[src/rtl/multicycle_control_if.sv]
// Memory handshake bundle between the multi-cycle controller and the shared
// instruction/data memory.
interface multicycle_control_if;
  logic mem_req;
  logic mem_we;
  logic addr_src;
  logic mem_ready;

  modport master (
    output mem_req,
    output mem_we,
    output addr_src,
    input  mem_ready
  );

  modport slave (
    input  mem_req,
    input  mem_we,
    input  addr_src,
    output mem_ready
  );
endinterface

[src/rtl/multicycle_control.sv]
// Main FSM of the multi-cycle RV32I datapath: sequences fetch/decode/execute/
// memory/writeback, traps illegal opcodes and optionally stalled memory accesses.
module multicycle_control #(
  parameter bit          TRAP_ON_ILLEGAL = 1'b1,
  parameter int unsigned MEM_TIMEOUT     = 0
) (
  input  logic                        clk,
  input  logic                        rst_n,
  input  logic [6:0]                  opcode,
  multicycle_control_if.master        mem,
  output logic                        ir_write,
  output logic                        pc_write,
  output logic                        reg_write,
  output logic [1:0]                  result_src,
  output logic [1:0]                  alu_src_a,
  output logic [1:0]                  alu_src_b,
  output logic [1:0]                  alu_op,
  output logic                        branch,
  output logic                        retire,
  output logic                        illegal,
  output logic                        bus_err,
  output logic [3:0]                  state_o
);

  typedef enum logic [3:0] {
    S_FETCH    = 4'd0,
    S_DECODE   = 4'd1,
    S_MEMADR   = 4'd2,
    S_MEMREAD  = 4'd3,
    S_MEMWB    = 4'd4,
    S_MEMWRITE = 4'd5,
    S_EXEC_R   = 4'd6,
    S_EXEC_I   = 4'd7,
    S_ALUWB    = 4'd8,
    S_BEQ      = 4'd9,
    S_JAL      = 4'd10,
    S_JALR     = 4'd11,
    S_LINK     = 4'd12,
    S_UPPER    = 4'd13,
    S_TRAP     = 4'd14
  } state_t;

  localparam logic [6:0] OP_LOAD   = 7'b0000011;
  localparam logic [6:0] OP_STORE  = 7'b0100011;
  localparam logic [6:0] OP_R      = 7'b0110011;
  localparam logic [6:0] OP_I      = 7'b0010011;
  localparam logic [6:0] OP_BRANCH = 7'b1100011;
  localparam logic [6:0] OP_JAL    = 7'b1101111;
  localparam logic [6:0] OP_JALR   = 7'b1100111;
  localparam logic [6:0] OP_LUI    = 7'b0110111;
  localparam logic [6:0] OP_AUIPC  = 7'b0010111;

  // A zero-width counter is not legal, so a disabled watchdog keeps one idle bit.
  localparam int unsigned WD_W = (MEM_TIMEOUT > 0) ? $clog2(MEM_TIMEOUT + 1) : 1;
  localparam logic [WD_W-1:0] WD_MAX = WD_W'(MEM_TIMEOUT);

  state_t          state_r;
  state_t          state_s;
  logic [WD_W-1:0] wd_cnt_r;
  logic            illegal_r;
  logic            bus_err_r;
  logic            lui_r;
  logic            mem_state_s;
  logic            wd_expired_s;

  // Watchdog qualifiers: which states wait on memory and whether the budget is spent.
  always_comb begin
    mem_state_s  = 1'b0;
    wd_expired_s = 1'b0;
    if ((state_r == S_FETCH) || (state_r == S_MEMREAD) || (state_r == S_MEMWRITE)) begin
      mem_state_s = 1'b1;
    end else begin
      mem_state_s = 1'b0;
    end
    if ((MEM_TIMEOUT > 0) && mem_state_s && !mem.mem_ready && (wd_cnt_r == WD_MAX)) begin
      wd_expired_s = 1'b1;
    end else begin
      wd_expired_s = 1'b0;
    end
  end

  // Next-state logic; a completing memory access takes priority over the watchdog.
  always_comb begin
    state_s = state_r;
    case (state_r)
      S_FETCH: begin
        if (mem.mem_ready) begin
          state_s = S_DECODE;
        end else if (wd_expired_s) begin
          state_s = S_TRAP;
        end else begin
          state_s = S_FETCH;
        end
      end
      S_DECODE: begin
        case (opcode)
          OP_LOAD, OP_STORE: state_s = S_MEMADR;
          OP_R:              state_s = S_EXEC_R;
          OP_I:              state_s = S_EXEC_I;
          OP_BRANCH:         state_s = S_BEQ;
          OP_JAL:            state_s = S_JAL;
          OP_JALR:           state_s = S_JALR;
          OP_LUI, OP_AUIPC:  state_s = S_UPPER;
          default: begin
            if (TRAP_ON_ILLEGAL) begin
              state_s = S_TRAP;
            end else begin
              state_s = S_FETCH;
            end
          end
        endcase
      end
      S_MEMADR: begin
        if (opcode == OP_LOAD) begin
          state_s = S_MEMREAD;
        end else begin
          state_s = S_MEMWRITE;
        end
      end
      S_MEMREAD, S_MEMWRITE: begin
        if (mem.mem_ready) begin
          state_s = (state_r == S_MEMREAD) ? S_MEMWB : S_FETCH;
        end else if (wd_expired_s) begin
          state_s = S_TRAP;
        end else begin
          state_s = state_r;
        end
      end
      S_MEMWB:  state_s = S_FETCH;
      S_EXEC_R: state_s = S_ALUWB;
      S_EXEC_I: state_s = S_ALUWB;
      S_ALUWB:  state_s = S_FETCH;
      S_BEQ:    state_s = S_FETCH;
      S_JAL:    state_s = S_ALUWB;
      S_JALR:   state_s = S_LINK;
      S_LINK:   state_s = S_ALUWB;
      S_UPPER:  state_s = S_ALUWB;
      S_TRAP:   state_s = S_TRAP;
      default:  state_s = S_FETCH;
    endcase
  end

  // State register.
  always_ff @(posedge clk or negedge rst_n) begin
    if (!rst_n) begin
      state_r <= S_FETCH;
    end else begin
      state_r <= state_s;
    end
  end

  // Stall counter, restarted on every state change.
  always_ff @(posedge clk or negedge rst_n) begin
    if (!rst_n) begin
      wd_cnt_r <= {WD_W{1'b0}};
    end else if (state_s != state_r) begin
      wd_cnt_r <= {WD_W{1'b0}};
    end else if (mem_state_s && !mem.mem_ready && (wd_cnt_r != WD_MAX)) begin
      wd_cnt_r <= wd_cnt_r + {{(WD_W-1){1'b0}}, 1'b1};
    end else begin
      wd_cnt_r <= wd_cnt_r;
    end
  end

  // Trap cause captured once on entry; TRAP is only left through reset.
  always_ff @(posedge clk or negedge rst_n) begin
    if (!rst_n) begin
      illegal_r <= 1'b0;
      bus_err_r <= 1'b0;
    end else if ((state_r != S_TRAP) && (state_s == S_TRAP)) begin
      illegal_r <= !wd_expired_s;
      bus_err_r <= wd_expired_s;
    end else begin
      illegal_r <= illegal_r;
      bus_err_r <= bus_err_r;
    end
  end

  // UPPER must not look at opcode again, so lui vs auipc is remembered from DECODE.
  always_ff @(posedge clk or negedge rst_n) begin
    if (!rst_n) begin
      lui_r <= 1'b0;
    end else if (state_r == S_DECODE) begin
      lui_r <= (opcode == OP_LUI);
    end else begin
      lui_r <= lui_r;
    end
  end

  // Output decode: Moore from state_r, except the FETCH enables which follow mem_ready.
  always_comb begin
    mem.mem_req  = 1'b0;
    mem.mem_we   = 1'b0;
    mem.addr_src = 1'b0;
    ir_write     = 1'b0;
    pc_write     = 1'b0;
    reg_write    = 1'b0;
    result_src   = 2'b00;
    alu_src_a    = 2'b00;
    alu_src_b    = 2'b00;
    alu_op       = 2'b00;
    branch       = 1'b0;
    retire       = 1'b0;
    illegal      = 1'b0;
    bus_err      = 1'b0;
    state_o      = state_r;
    case (state_r)
      S_FETCH: begin
        mem.mem_req = 1'b1;
        alu_src_b   = 2'b10;
        result_src  = 2'b10;
        ir_write    = mem.mem_ready;
        pc_write    = mem.mem_ready;
      end
      S_DECODE: begin
        alu_src_a = 2'b01;
        alu_src_b = 2'b01;
        if ((state_s == S_FETCH) && !TRAP_ON_ILLEGAL) begin
          retire = 1'b1;
        end else begin
          retire = 1'b0;
        end
      end
      S_MEMADR: begin
        alu_src_a = 2'b10;
        alu_src_b = 2'b01;
      end
      S_MEMREAD: begin
        mem.mem_req  = 1'b1;
        mem.addr_src = 1'b1;
      end
      S_MEMWB: begin
        reg_write  = 1'b1;
        result_src = 2'b01;
        retire     = 1'b1;
      end
      S_MEMWRITE: begin
        mem.mem_req  = 1'b1;
        mem.mem_we   = 1'b1;
        mem.addr_src = 1'b1;
        retire       = mem.mem_ready;
      end
      S_EXEC_R: begin
        alu_src_a = 2'b10;
        alu_op    = 2'b10;
      end
      S_EXEC_I: begin
        alu_src_a = 2'b10;
        alu_src_b = 2'b01;
        alu_op    = 2'b11;
      end
      S_ALUWB: begin
        reg_write = 1'b1;
        retire    = 1'b1;
      end
      S_BEQ: begin
        alu_src_a = 2'b10;
        alu_op    = 2'b01;
        branch    = 1'b1;
        retire    = 1'b1;
      end
      S_JAL: begin
        pc_write  = 1'b1;
        alu_src_a = 2'b01;
        alu_src_b = 2'b10;
      end
      S_JALR: begin
        alu_src_a  = 2'b10;
        alu_src_b  = 2'b01;
        result_src = 2'b10;
        pc_write   = 1'b1;
      end
      S_LINK: begin
        alu_src_a = 2'b01;
        alu_src_b = 2'b10;
      end
      S_UPPER: begin
        alu_src_a = lui_r ? 2'b11 : 2'b01;
        alu_src_b = 2'b01;
      end
      S_TRAP: begin
        illegal = illegal_r;
        bus_err = bus_err_r;
      end
      default: begin
        state_o = state_r;
      end
    endcase
  end

endmodule

[src/flat_wrapper.sv]
// flat-port wrapper written by rule: the top's interface ports become plain ports
module multicycle_control_flat 
#(
  parameter bit          TRAP_ON_ILLEGAL = 1'b1,
  parameter int unsigned MEM_TIMEOUT     = 0
)
  (clk, rst_n, opcode, ir_write, pc_write, reg_write, result_src, alu_src_a, alu_src_b, alu_op, branch, retire, illegal, bus_err, state_o, mem_mem_req, mem_mem_we, mem_addr_src, mem_mem_ready);
  multicycle_control_if mem_i ();
  input  logic clk;
  input  logic rst_n;
  input  logic [6:0] opcode;
  output logic ir_write;
  output logic pc_write;
  output logic reg_write;
  output logic [1:0] result_src;
  output logic [1:0] alu_src_a;
  output logic [1:0] alu_src_b;
  output logic [1:0] alu_op;
  output logic branch;
  output logic retire;
  output logic illegal;
  output logic bus_err;
  output logic [3:0] state_o;
  output wire logic [$bits(mem_i.mem_req)-1:0] mem_mem_req;
  output wire logic [$bits(mem_i.mem_we)-1:0] mem_mem_we;
  output wire logic [$bits(mem_i.addr_src)-1:0] mem_addr_src;
  input wire logic [$bits(mem_i.mem_ready)-1:0] mem_mem_ready;
  assign mem_mem_req = mem_i.mem_req;
  assign mem_mem_we = mem_i.mem_we;
  assign mem_addr_src = mem_i.addr_src;
  assign mem_i.mem_ready = mem_mem_ready;
  multicycle_control #(.TRAP_ON_ILLEGAL(TRAP_ON_ILLEGAL), .MEM_TIMEOUT(MEM_TIMEOUT)) u_core (.clk(clk), .rst_n(rst_n), .opcode(opcode), .mem(mem_i), .ir_write(ir_write), .pc_write(pc_write), .reg_write(reg_write), .result_src(result_src), .alu_src_a(alu_src_a), .alu_src_b(alu_src_b), .alu_op(alu_op), .branch(branch), .retire(retire), .illegal(illegal), .bus_err(bus_err), .state_o(state_o));
endmodule
[config.mk]
export PLATFORM = asap7
export DESIGN_NAME = multicycle_control_flat
export DESIGN_NICKNAME = d
export VERILOG_FILES = /design/src/rtl/multicycle_control_if.sv /design/src/rtl/multicycle_control.sv /design/src/flat_wrapper.sv
export SDC_FILE = /design/constraint.sdc
export NUM_CORES = 1
export LEC_CHECK = 0
export ABC_AREA = 1
export BUFFER_PORTS_ARGS = -buffer_cell BUFx2_ASAP7_75t_R
export CAP_MARGIN = 30
export CORE_MARGIN = 3
export CORE_UTILIZATION = 44
export CORNER = WC
export DETAILED_ROUTE_END_ITERATION = 8
export PLACE_DENSITY_LB_ADDON = 0.08
export SLEW_MARGIN = 20
export SYNTH_ARGS = -nofsm -noshare
export SYNTH_HDL_FRONTEND = slang
export SYNTH_SLANG_ARGS = --single-unit
[constraint.sdc]
# times in ps, capacitances in fF
create_clock -name clk -period 830 [get_ports clk]
set_input_delay 41.5 -clock clk [delete_from_list [all_inputs] [get_ports clk]]
set_output_delay 41.5 -clock clk [all_outputs]
set_load 1 [all_outputs]
==> results of run 1 <==
## flip-flops by register name, summed over array words and instances (netlist names)
register and cells:
u_core.lui_r 1, u_core.state_o 4, u_core.illegal_r 1
## critical path: stages (launching register included)
cell         delay (ps)
DFFASRHQNx1         151
NOR2x2               51
AND2x2               49
AO21x1               39
OR3x1                43
AO21x1               33
BUFx2                31
## Yosys cell counts, types with 2 or more instances
cell	n	area share, %
INVx1	19	6.3
AND2x4	2	2.2
NAND3x1	2	2.4
NAND2x1	25	17
OR3x1	4	2.7
NOR2x1	11	7.3
AND4x1	2	1.6
DFFASRHQNx1	6	17
INVx3	2	1.1
AOI21x1	6	5.3
AND2x2	7	4.7
NOR3x1	2	2.4
OAI21x1	8	7.1
AO21x1	7	4.7
NOR2x2	4	4.4
## metal layers
layer	share of wire (%)	wire length, um	vias to the layer above	global-route usage [%]
M7	0	0	-	0
M6	0	0	0	0
M5	4.6	15	0	0.870
M4	11	35	13	1.69
M3	46	150	55	5.67
M2	38	123	561	6.31
M1	-	-	449	-
## power by group through the flow
stage               clock [uW]  sequential (uW)  combinational (uW)
finish                    5.11             13.8                61.1
CTS                       5.22             13.8                62.2
detailed placement           0             13.9                62.1
global placement             0             13.7                61.7
global route              5.49             14.0                65.2
floorplan                    0             11.1                49.1
## worst max path at each step
stage	endpoint	cells past startpoint	slack (ps)	startpoint
2_1_floorplan	alu_src_a[1]	6	446	u_core.state_o[0]
3_3_place_gp	alu_src_a[1]	6	402	u_core.state_o[1]
3_5_place_dp	alu_src_a[1]	6	398	u_core.state_o[1]
4_1_cts	alu_src_a[1]	6	339	u_core.state_o[1]
5_1_grt	alu_src_b[0]	7	322	u_core.state_o[1]
6_report	alu_src_a[1]	6	339	u_core.state_o[1]
## per-stage QoR
stage                     std cells  hold WS [ps]
final                           197          6.95
after detailed placement        193          40.0
after global routing            197          7.01
after CTS                       197          6.38
after floorplan                 128          13.3
after global placement          193          40.1
## logic make-up after synthesis
family                 count (synthesis)  synth area share, %
other                                  2                0.664
AO/OA/AOI/OAI                         26                 22.5
buffers and inverters                 27                 12.8
AND/OR/NAND/NOR                       62                 46.7
flip-flops                             6                 17.3
## cell type report
cell class / instances / area (um2)
fillers: 180 / 11.2
multi-input cells: 88 / 9.11
well taps: 38 / 1.11
repair buffers: 31 / 2.26
flip-flops and latches: 6 / 2.27
tie cells: 7 / 0.306
inverters: 24 / 1.24
clock buffers: 3 / 0.219
==> impl_metrics.ini, run 1 <==
[yosys]
synthFlopType = DFFASRHQNx1
syn_inst = 123
ys_ff_latch = 6
synth-async-reset-ratio_pct = 100
yosysSeqAreaShare_pct = 17.3
netlist_area_um2 = 13.2
ys.warnings.count = 1
syn-mean-instance-area_um2 = 0.107
synth_cell_types = 31

[power]
switchingPower_uw = 41.0
p_per_area_nw_per_um2 = 4850
p_leak_uw = 0.194
p_int_uw = 38.9
switching_share_pct = 51.2
p_comb_share_pct = 76.4
fin_total_pwr_uw = 80.0
ir_drop_uv = 2420
clkPwrFrac_pct = 6.4
power_frac_seq_pct = 17.2

[clock_network]
cts.sinks = 6
cts_resized = 0
cts_hold_buffers = 1
cts_tree = done
htree_levels = 1
clock_latency_ps = 52
cts_root_buf = BUFx2
cts_buffers = 3
path_clk_slew_ps = 19
clockBufferDepth = 2
cts_setup_buffers = 0

[sta]
final-hold-violation-count = 0
max-slew-margin-rel_pct = 49.7
tns_ps = 0
period_share_pct = 59.1
slew_violations = 0
clock_skew_ps = 2.40
post-route-min-period_ps = 491
worst_pin_slew_ps = 161
worst_slack_ps = 339
rsz0062_at_grt = false
max_freq_mhz = 2040
setup_viol = 0

[routing]
num_vias = 1078
drc = 0
wire_per_inst_um = 1.65
drt_iter0_drc = 11
drt-pass1-iter-count = 2
drt_wl_total_um = 325
route.antenna.remaining_nets = 0
vias_per_cell = 5.47

[global_route]
grt_max_degree = 8
track_usage_pct = 2.99
overflow = 0
grt_pass1_wl_um = 519
grt_pass1_vias = 1070

[worst_setup_path]
r2r_slack_ps = 418
r2r-end = u_core.illegal_r
cp_data_required_time_ps = 789
startpoint_type = register
arrival_ps = 449
critical_path_class = reg -> out
worstSetupEndpointType = output pin
cp_max_fo = 6
reg2reg_depth = 8
r2r-start = u_core.state_o[1]

[cells_and_area]
final_common_cell = BUFx2
finalInstanceArea_um2 = 16.5
final_cell_mix = 34 x BUFx2, 25 x NAND2x1, 19 x INVx1, 11 x NOR2x1, 8 x OAI21x1
area_delta_synth_final_pct = 25.5
drive_above_1_share_pct = 34.6
antennaDiodeCount = 0
nets = 171
finish.utilization_pct = 59.6

[place]
dp_hpwl_um = 299
place_congestion = 0.482
place_ws_ps = 398
io_buffer_count = 30
place_area_um2 = 16.2

[job]
cap_violations = 0

[status]
status = finished clean

[floorplan]
start_util_pct = 47.5
chipHeight_um = 11.5
die_area_um2 = 132
placementRows = 19
core_um2 = 27.7
die_w_um = 11.5
io_pins = 32

[min_path]
hp-class = in -> async
Note: power is estimated with default switching activity, not from simulation.
==> run 2, diff against run 1 <==
==> constraint.sdc (replaced) <==
# times in ps, capacitances in fF
create_clock -name clk -period 400 [get_ports clk]
set_input_delay 20 -clock clk [delete_from_list [all_inputs] [get_ports clk]]
set_output_delay 20 -clock clk [all_outputs]
set_load 1 [all_outputs]
==> impl_metrics.ini, run 2 (synthesized netlist as in run 1, its figures left out) <==
[status]
status = complete, but fails checks
violations = setup timing

[cells_and_area]
finalInstanceArea_um2 = 20.0
finish.utilization_pct = 72.4
antennaDiodeCount = 0
largest_register_ffs = 4
area_delta_synth_final_pct = 52.3
nets = 208
nFillCells = 162
final_common_cell = BUFx2
drive_above_1_share_pct = 48.5
layout.cells.non_filler = 234
final_cell_mix = 52 x BUFx2, 24 x NAND2x1, 18 x INVx1, 13 x BUFx3, 10 x NOR2x1

[routing]
drt-m2-wl_um = 138
m3_length_um = 195
drt-pass1-iter-count = 2
route.antenna.remaining_nets = 0
vias_per_cell = 5.48
drc = 0
drt_wl_total_um = 384
m4_length_um = 41
drt_iter0_drc = 14
dr.max_layer_used = M5
num_vias = 1282
wire_per_inst_um = 1.64

[global_route]
overflow = 0
grt_pass1_wl_um = 589
grt_max_degree = 8
grt_pass1_vias = 1203
track_usage_pct = 3.38

[place]
io_buffer_count = 30
dp_hpwl_um = 316
place_area_um2 = 16.7
dp_cells = 198
place_congestion = 0.493
place_ws_ps = 13.5

[min_path]
hp-class = in -> async

[worst_setup_path]
r2r_slack_ps = 12
path_cells = BUFx6f -> AND2x4 -> AND2x4 -> AO21x1 -> OR3x1 -> AO21x1 -> BUFx3
reg2reg_depth = 10
r2r-start = u_core.state_o[0]
r2r-end = u_core.illegal_r
cp_max_fo = 5
crit_cells = 7
worstSetupEndpointType = output pin
startpoint_type = register
worst-path-buf-inv = 2
critPathTopFamily = simple AND/OR/NAND/NOR gates
arrival_ps = 387
cp_data_required_time_ps = 380
cpMaxStageDelayCell = DFFASRHQNx1
slowest_delay_ps = 91
critical_path_class = reg -> out

[sta]
setup_viol = 3
period_share_pct = 102
slew_violations = 0
worst_pin_slew_ps = 79.8
max_freq_mhz = 2460
final-hold-violation-count = 0
rsz0062_at_grt = true
post-route-min-period_ps = 407
clock_skew_ps = 2.55
max-slew-margin-rel_pct = 75.1
worst_slack_ps = -6.74

[floorplan]
chipHeight_um = 11.5
die_area_um2 = 132
core_um2 = 27.7
placementRows = 19
io_pins = 32
start_util_pct = 47.5
die_w_um = 11.5

[clock_network]
cts_root_buf = BUFx2
path_clk_slew_ps = 19
clock_latency_ps = 51
cts_buffers = 3
cts_tree = done
cts.sinks = 6
clockBufferDepth = 2
htree_levels = 1

[power]
p_leak_uw = 0.278
switching_share_pct = 45.7
p_comb_share_pct = 85.5
switchingPower_uw = 96.8
ir_drop_uv = 6770
power_frac_seq_pct = 9.5
p_per_area_nw_per_um2 = 10600
clkPwrFrac_pct = 5.0
p_int_uw = 115

[job]
cap_violations = 0
[run 2: worst reg2reg max path, stage by stage (launching register included)]
cell         delay, ps
DFFASRHQNx1         91
BUFx6f              37
BUFx3               30
NOR2x2              26
NAND2x1             25
BUFx2               35
NAND2x1             21
NOR2x1              29
AOI21x1             26
NAND3x1             20
OAI21x1             19
[run 2: final cells by class]
class                      instances  area [um2]  share of cell area, %
multi-input combinational         88        9.29                   46.3
timing repair buffer              68        5.58                   27.9
sequential                         6        2.27                   11.3
inverter                          24        1.27                   6.33
tap                               38        1.11                   5.53
tie                                7       0.306                   1.53
clock buffer                       3       0.219                   1.09
[run 2: stage by stage]
| stage | TNS, ps | total power [uW] | hold WS [ps] |
|---|---|---|---|
| floorplan | 0 | 125 | -8.25 |
| global placement | 0 | 163 | 18.7 |
| detailed placement | 0 | 164 | 18.9 |
| CTS | -21.2 | 200 | 9.01 |
| global route | -59.5 | 223 | 10.6 |
| finish | -11.5 | 212 | 8.94 |
[run 2: worst max path at each step]
stage                 startpoint                to  slack (ps)
2_1_floorplan  u_core.state_o[3]  u_core.illegal_r          33
4_1_cts        u_core.state_o[2]      alu_src_a[1]         -12
5_1_grt        u_core.state_o[3]      alu_src_a[1]         -19
3_3_place_gp   u_core.state_o[2]      alu_src_a[1]          19
6_report       u_core.state_o[2]      alu_src_a[1]          -7
3_5_place_dp   u_core.state_o[2]      alu_src_a[1]          14
[run 2: per-layer routing]
metal	track usage [%]	vias up
M1	-	523
M2	6.57	680
M3	7.37	68
M4	1.93	11
M5	0.330	0
M6	0	0
M7	0	-
[run 2: power groups by stage]
stage / registers [uW] / clock network, uW / logic (uW)
finish: 20.1 / 10.5 / 181
global route: 20.3 / 11.2 / 192
CTS: 21.1 / 10.6 / 168
detailed placement: 23.6 / 0 / 141
global placement: 23.4 / 0 / 140
floorplan: 23.1 / 0 / 102
[run 2: what timing repair did]
item / CTS / global route
setup endpoints to repair: 4 / 8
setup buffers: 20 / 11
hold buffers: 2 / 0
endpoints found under the hold margin: 6 / 0
resized for setup: 9 / 5
pin swaps: 9 / 7
==> run 3, diff against run 2 <==
--- a/config.mk
+++ b/config.mk
@@ -8,6 +8,7 @@
 export ABC_AREA = 1
 export BUFFER_PORTS_ARGS = -buffer_cell BUFx2_ASAP7_75t_R
 export CAP_MARGIN = 30
+export CORE_ASPECT_RATIO = 1.75
 export CORE_MARGIN = 3
 export CORE_UTILIZATION = 44
 export CORNER = WC
==> impl_metrics.ini, run 3 (synthesized netlist as in run 1, its figures left out) <==
[routing]
wire_per_inst_um = 1.67
m4_length_um = 48
route.antenna.remaining_nets = 0
m3_length_um = 213
drt_iter0_drc = 3
num_vias = 1249
drt-pass1-iter-count = 2
drc = 0
drt_wl_total_um = 394
drt-m2-wl_um = 112
vias_per_cell = 5.29

[worst_setup_path]
arrival_ps = 391
r2r_slack_ps = 12
worstSetupEndpointType = output pin
slowest_delay_ps = 107
endpoint = alu_src_a[1]
path_cells = INVx3 -> NAND2x2 -> INVx3 -> AO21x1 -> OR3x1 -> AO21x1 -> BUFx3
cp_data_required_time_ps = 380
r2r-start = u_core.state_o[3]
startpoint_type = register
reg2reg_depth = 10
r2r-end = u_core.illegal_r
cp-startpoint = u_core.state_o[3]
cp_max_fo = 5
critical_path_class = reg -> out
cpMaxStageDelayCell = DFFASRHQNx1

[status]
status = complete, but fails checks
violations = setup timing

[clock_network]
htree_levels = 1
clock_latency_ps = 52
cts_buffers = 3
cts_root_buf = BUFx2
cts_tree = done
cts.sinks = 6
path_clk_slew_ps = 18
clockBufferDepth = 2

[place]
dp_hpwl_um = 329
place_congestion = 0.502
io_buffer_count = 30
place_ws_ps = 2.56
dp_cells = 210

[global_route]
grt_pass1_vias = 1226
use_m2_pct = 5.23
grt_pass1_wl_um = 595
overflow = 0
track_usage_pct = 3.55
use_m3_pct = 8.32
grt_max_degree = 8
use_m4_pct = 1.99
grt-busiest-layer = M3

[cells_and_area]
nFillCells = 184
final_cell_mix = 48 x BUFx2, 23 x NAND2x1, 16 x INVx1, 10 x NOR2x1, 10 x BUFx3
antennaDiodeCount = 0
nets = 198
multi_input_area_um2 = 9.35
layout.cells.non_filler = 236
finish.utilization_pct = 70.4
seq_area_um2 = 2.27
largest_register_ffs = 4
final_common_cell = BUFx2
area_delta_synth_final_pct = 48.1
drive_above_1_share_pct = 47.3

[floorplan]
core_um2 = 27.7
chipHeight_um = 13.2
die_w_um = 10.1
start_util_pct = 47.5
io_pins = 32
placementRows = 25
die_area_um2 = 134

[power]
p_leak_uw = 0.250
ir_drop_uv = 3060
p_per_area_nw_per_um2 = 10500

[sta]
final-hold-violation-count = 0
worst_slack_ps = -11.1
tns_ps = -19.8
post-route-min-period_ps = 411
slew_violations = 0
max-slew-margin-rel_pct = 77.3
rsz0062_at_grt = true
clock_skew_ps = 2.43
setup_viol = 4
max_freq_mhz = 2430
worst_pin_slew_ps = 72.7
hold_ws_ps = 8.52
period_share_pct = 103

[job]
cap_violations = 0

[min_path]
hp-class = in -> async
-- run 3: cell types whose count changed in the layout (fill, tap and decap cells not counted), sizes merged --
cell | before | now
BUF | 71 | 61
-- run 3: how the worst min path moves through the flow --
| stage | startpoint | end | cells after the start |
|---|---|---|---|
| after floorplan | rst_n | u_core.illegal_r | 0 |
| after global placement | rst_n | u_core.state_o[0] | 1 |
| after detailed placement | rst_n | u_core.state_o[0] | 1 |
| after CTS | rst_n | u_core.state_o[0] | 3 |
| after global routing | rst_n | u_core.state_o[3] | 3 |
| final | rst_n | u_core.state_o[0] | 3 |
-- run 3: layout make-up --
class	instances	share of cell area (%)
inverters	24	6.66
tie cells	7	1.57
well taps	50	7.48
repair buffers	58	23.6
clock buffers	3	1.12
multi-input cells	88	47.9
flip-flops and latches	6	11.7
-- run 3: routing by layer --
layer	up-vias	share of wire (%)
M6	0	0
M4	17	12
M1	503	-
M7	-	0
M2	666	28
M5	0	4.8
M3	63	54
-- run 3: per-stage QoR --
step / instance area [um2] / total power, uW
after detailed placement: 17.0 / 164
final: 19.5 / 204
after floorplan: 13.4 / 125
after global placement: 17.0 / 163
after CTS: 19.2 / 201
after global routing: 19.5 / 216
-- run 3: power breakdown --
part	internal [uW]	switching (uW)	total, uW
registers	17.5	2.44	20.0
logic	84.1	89.6	174
clock network	5.90	4.55	10.5
total	107	96.5	204
-- run 3: what timing repair did --
action                     4_1_cts  5_1_grt
hold buffers                     2        0
setup endpoints to repair        5        9
pin swaps                        6        3
resized for setup               11        4
setup buffers                   18        3
hold endpoints to repair         6        0
-- run 3: worst max-delay path: cells and delay by family, from the launching register on --
kind | cells | cell delay, ps
flops | 1 | 107
compound gates | 2 | 76
buf+inv | 3 | 80
simple gates | 2 | 75
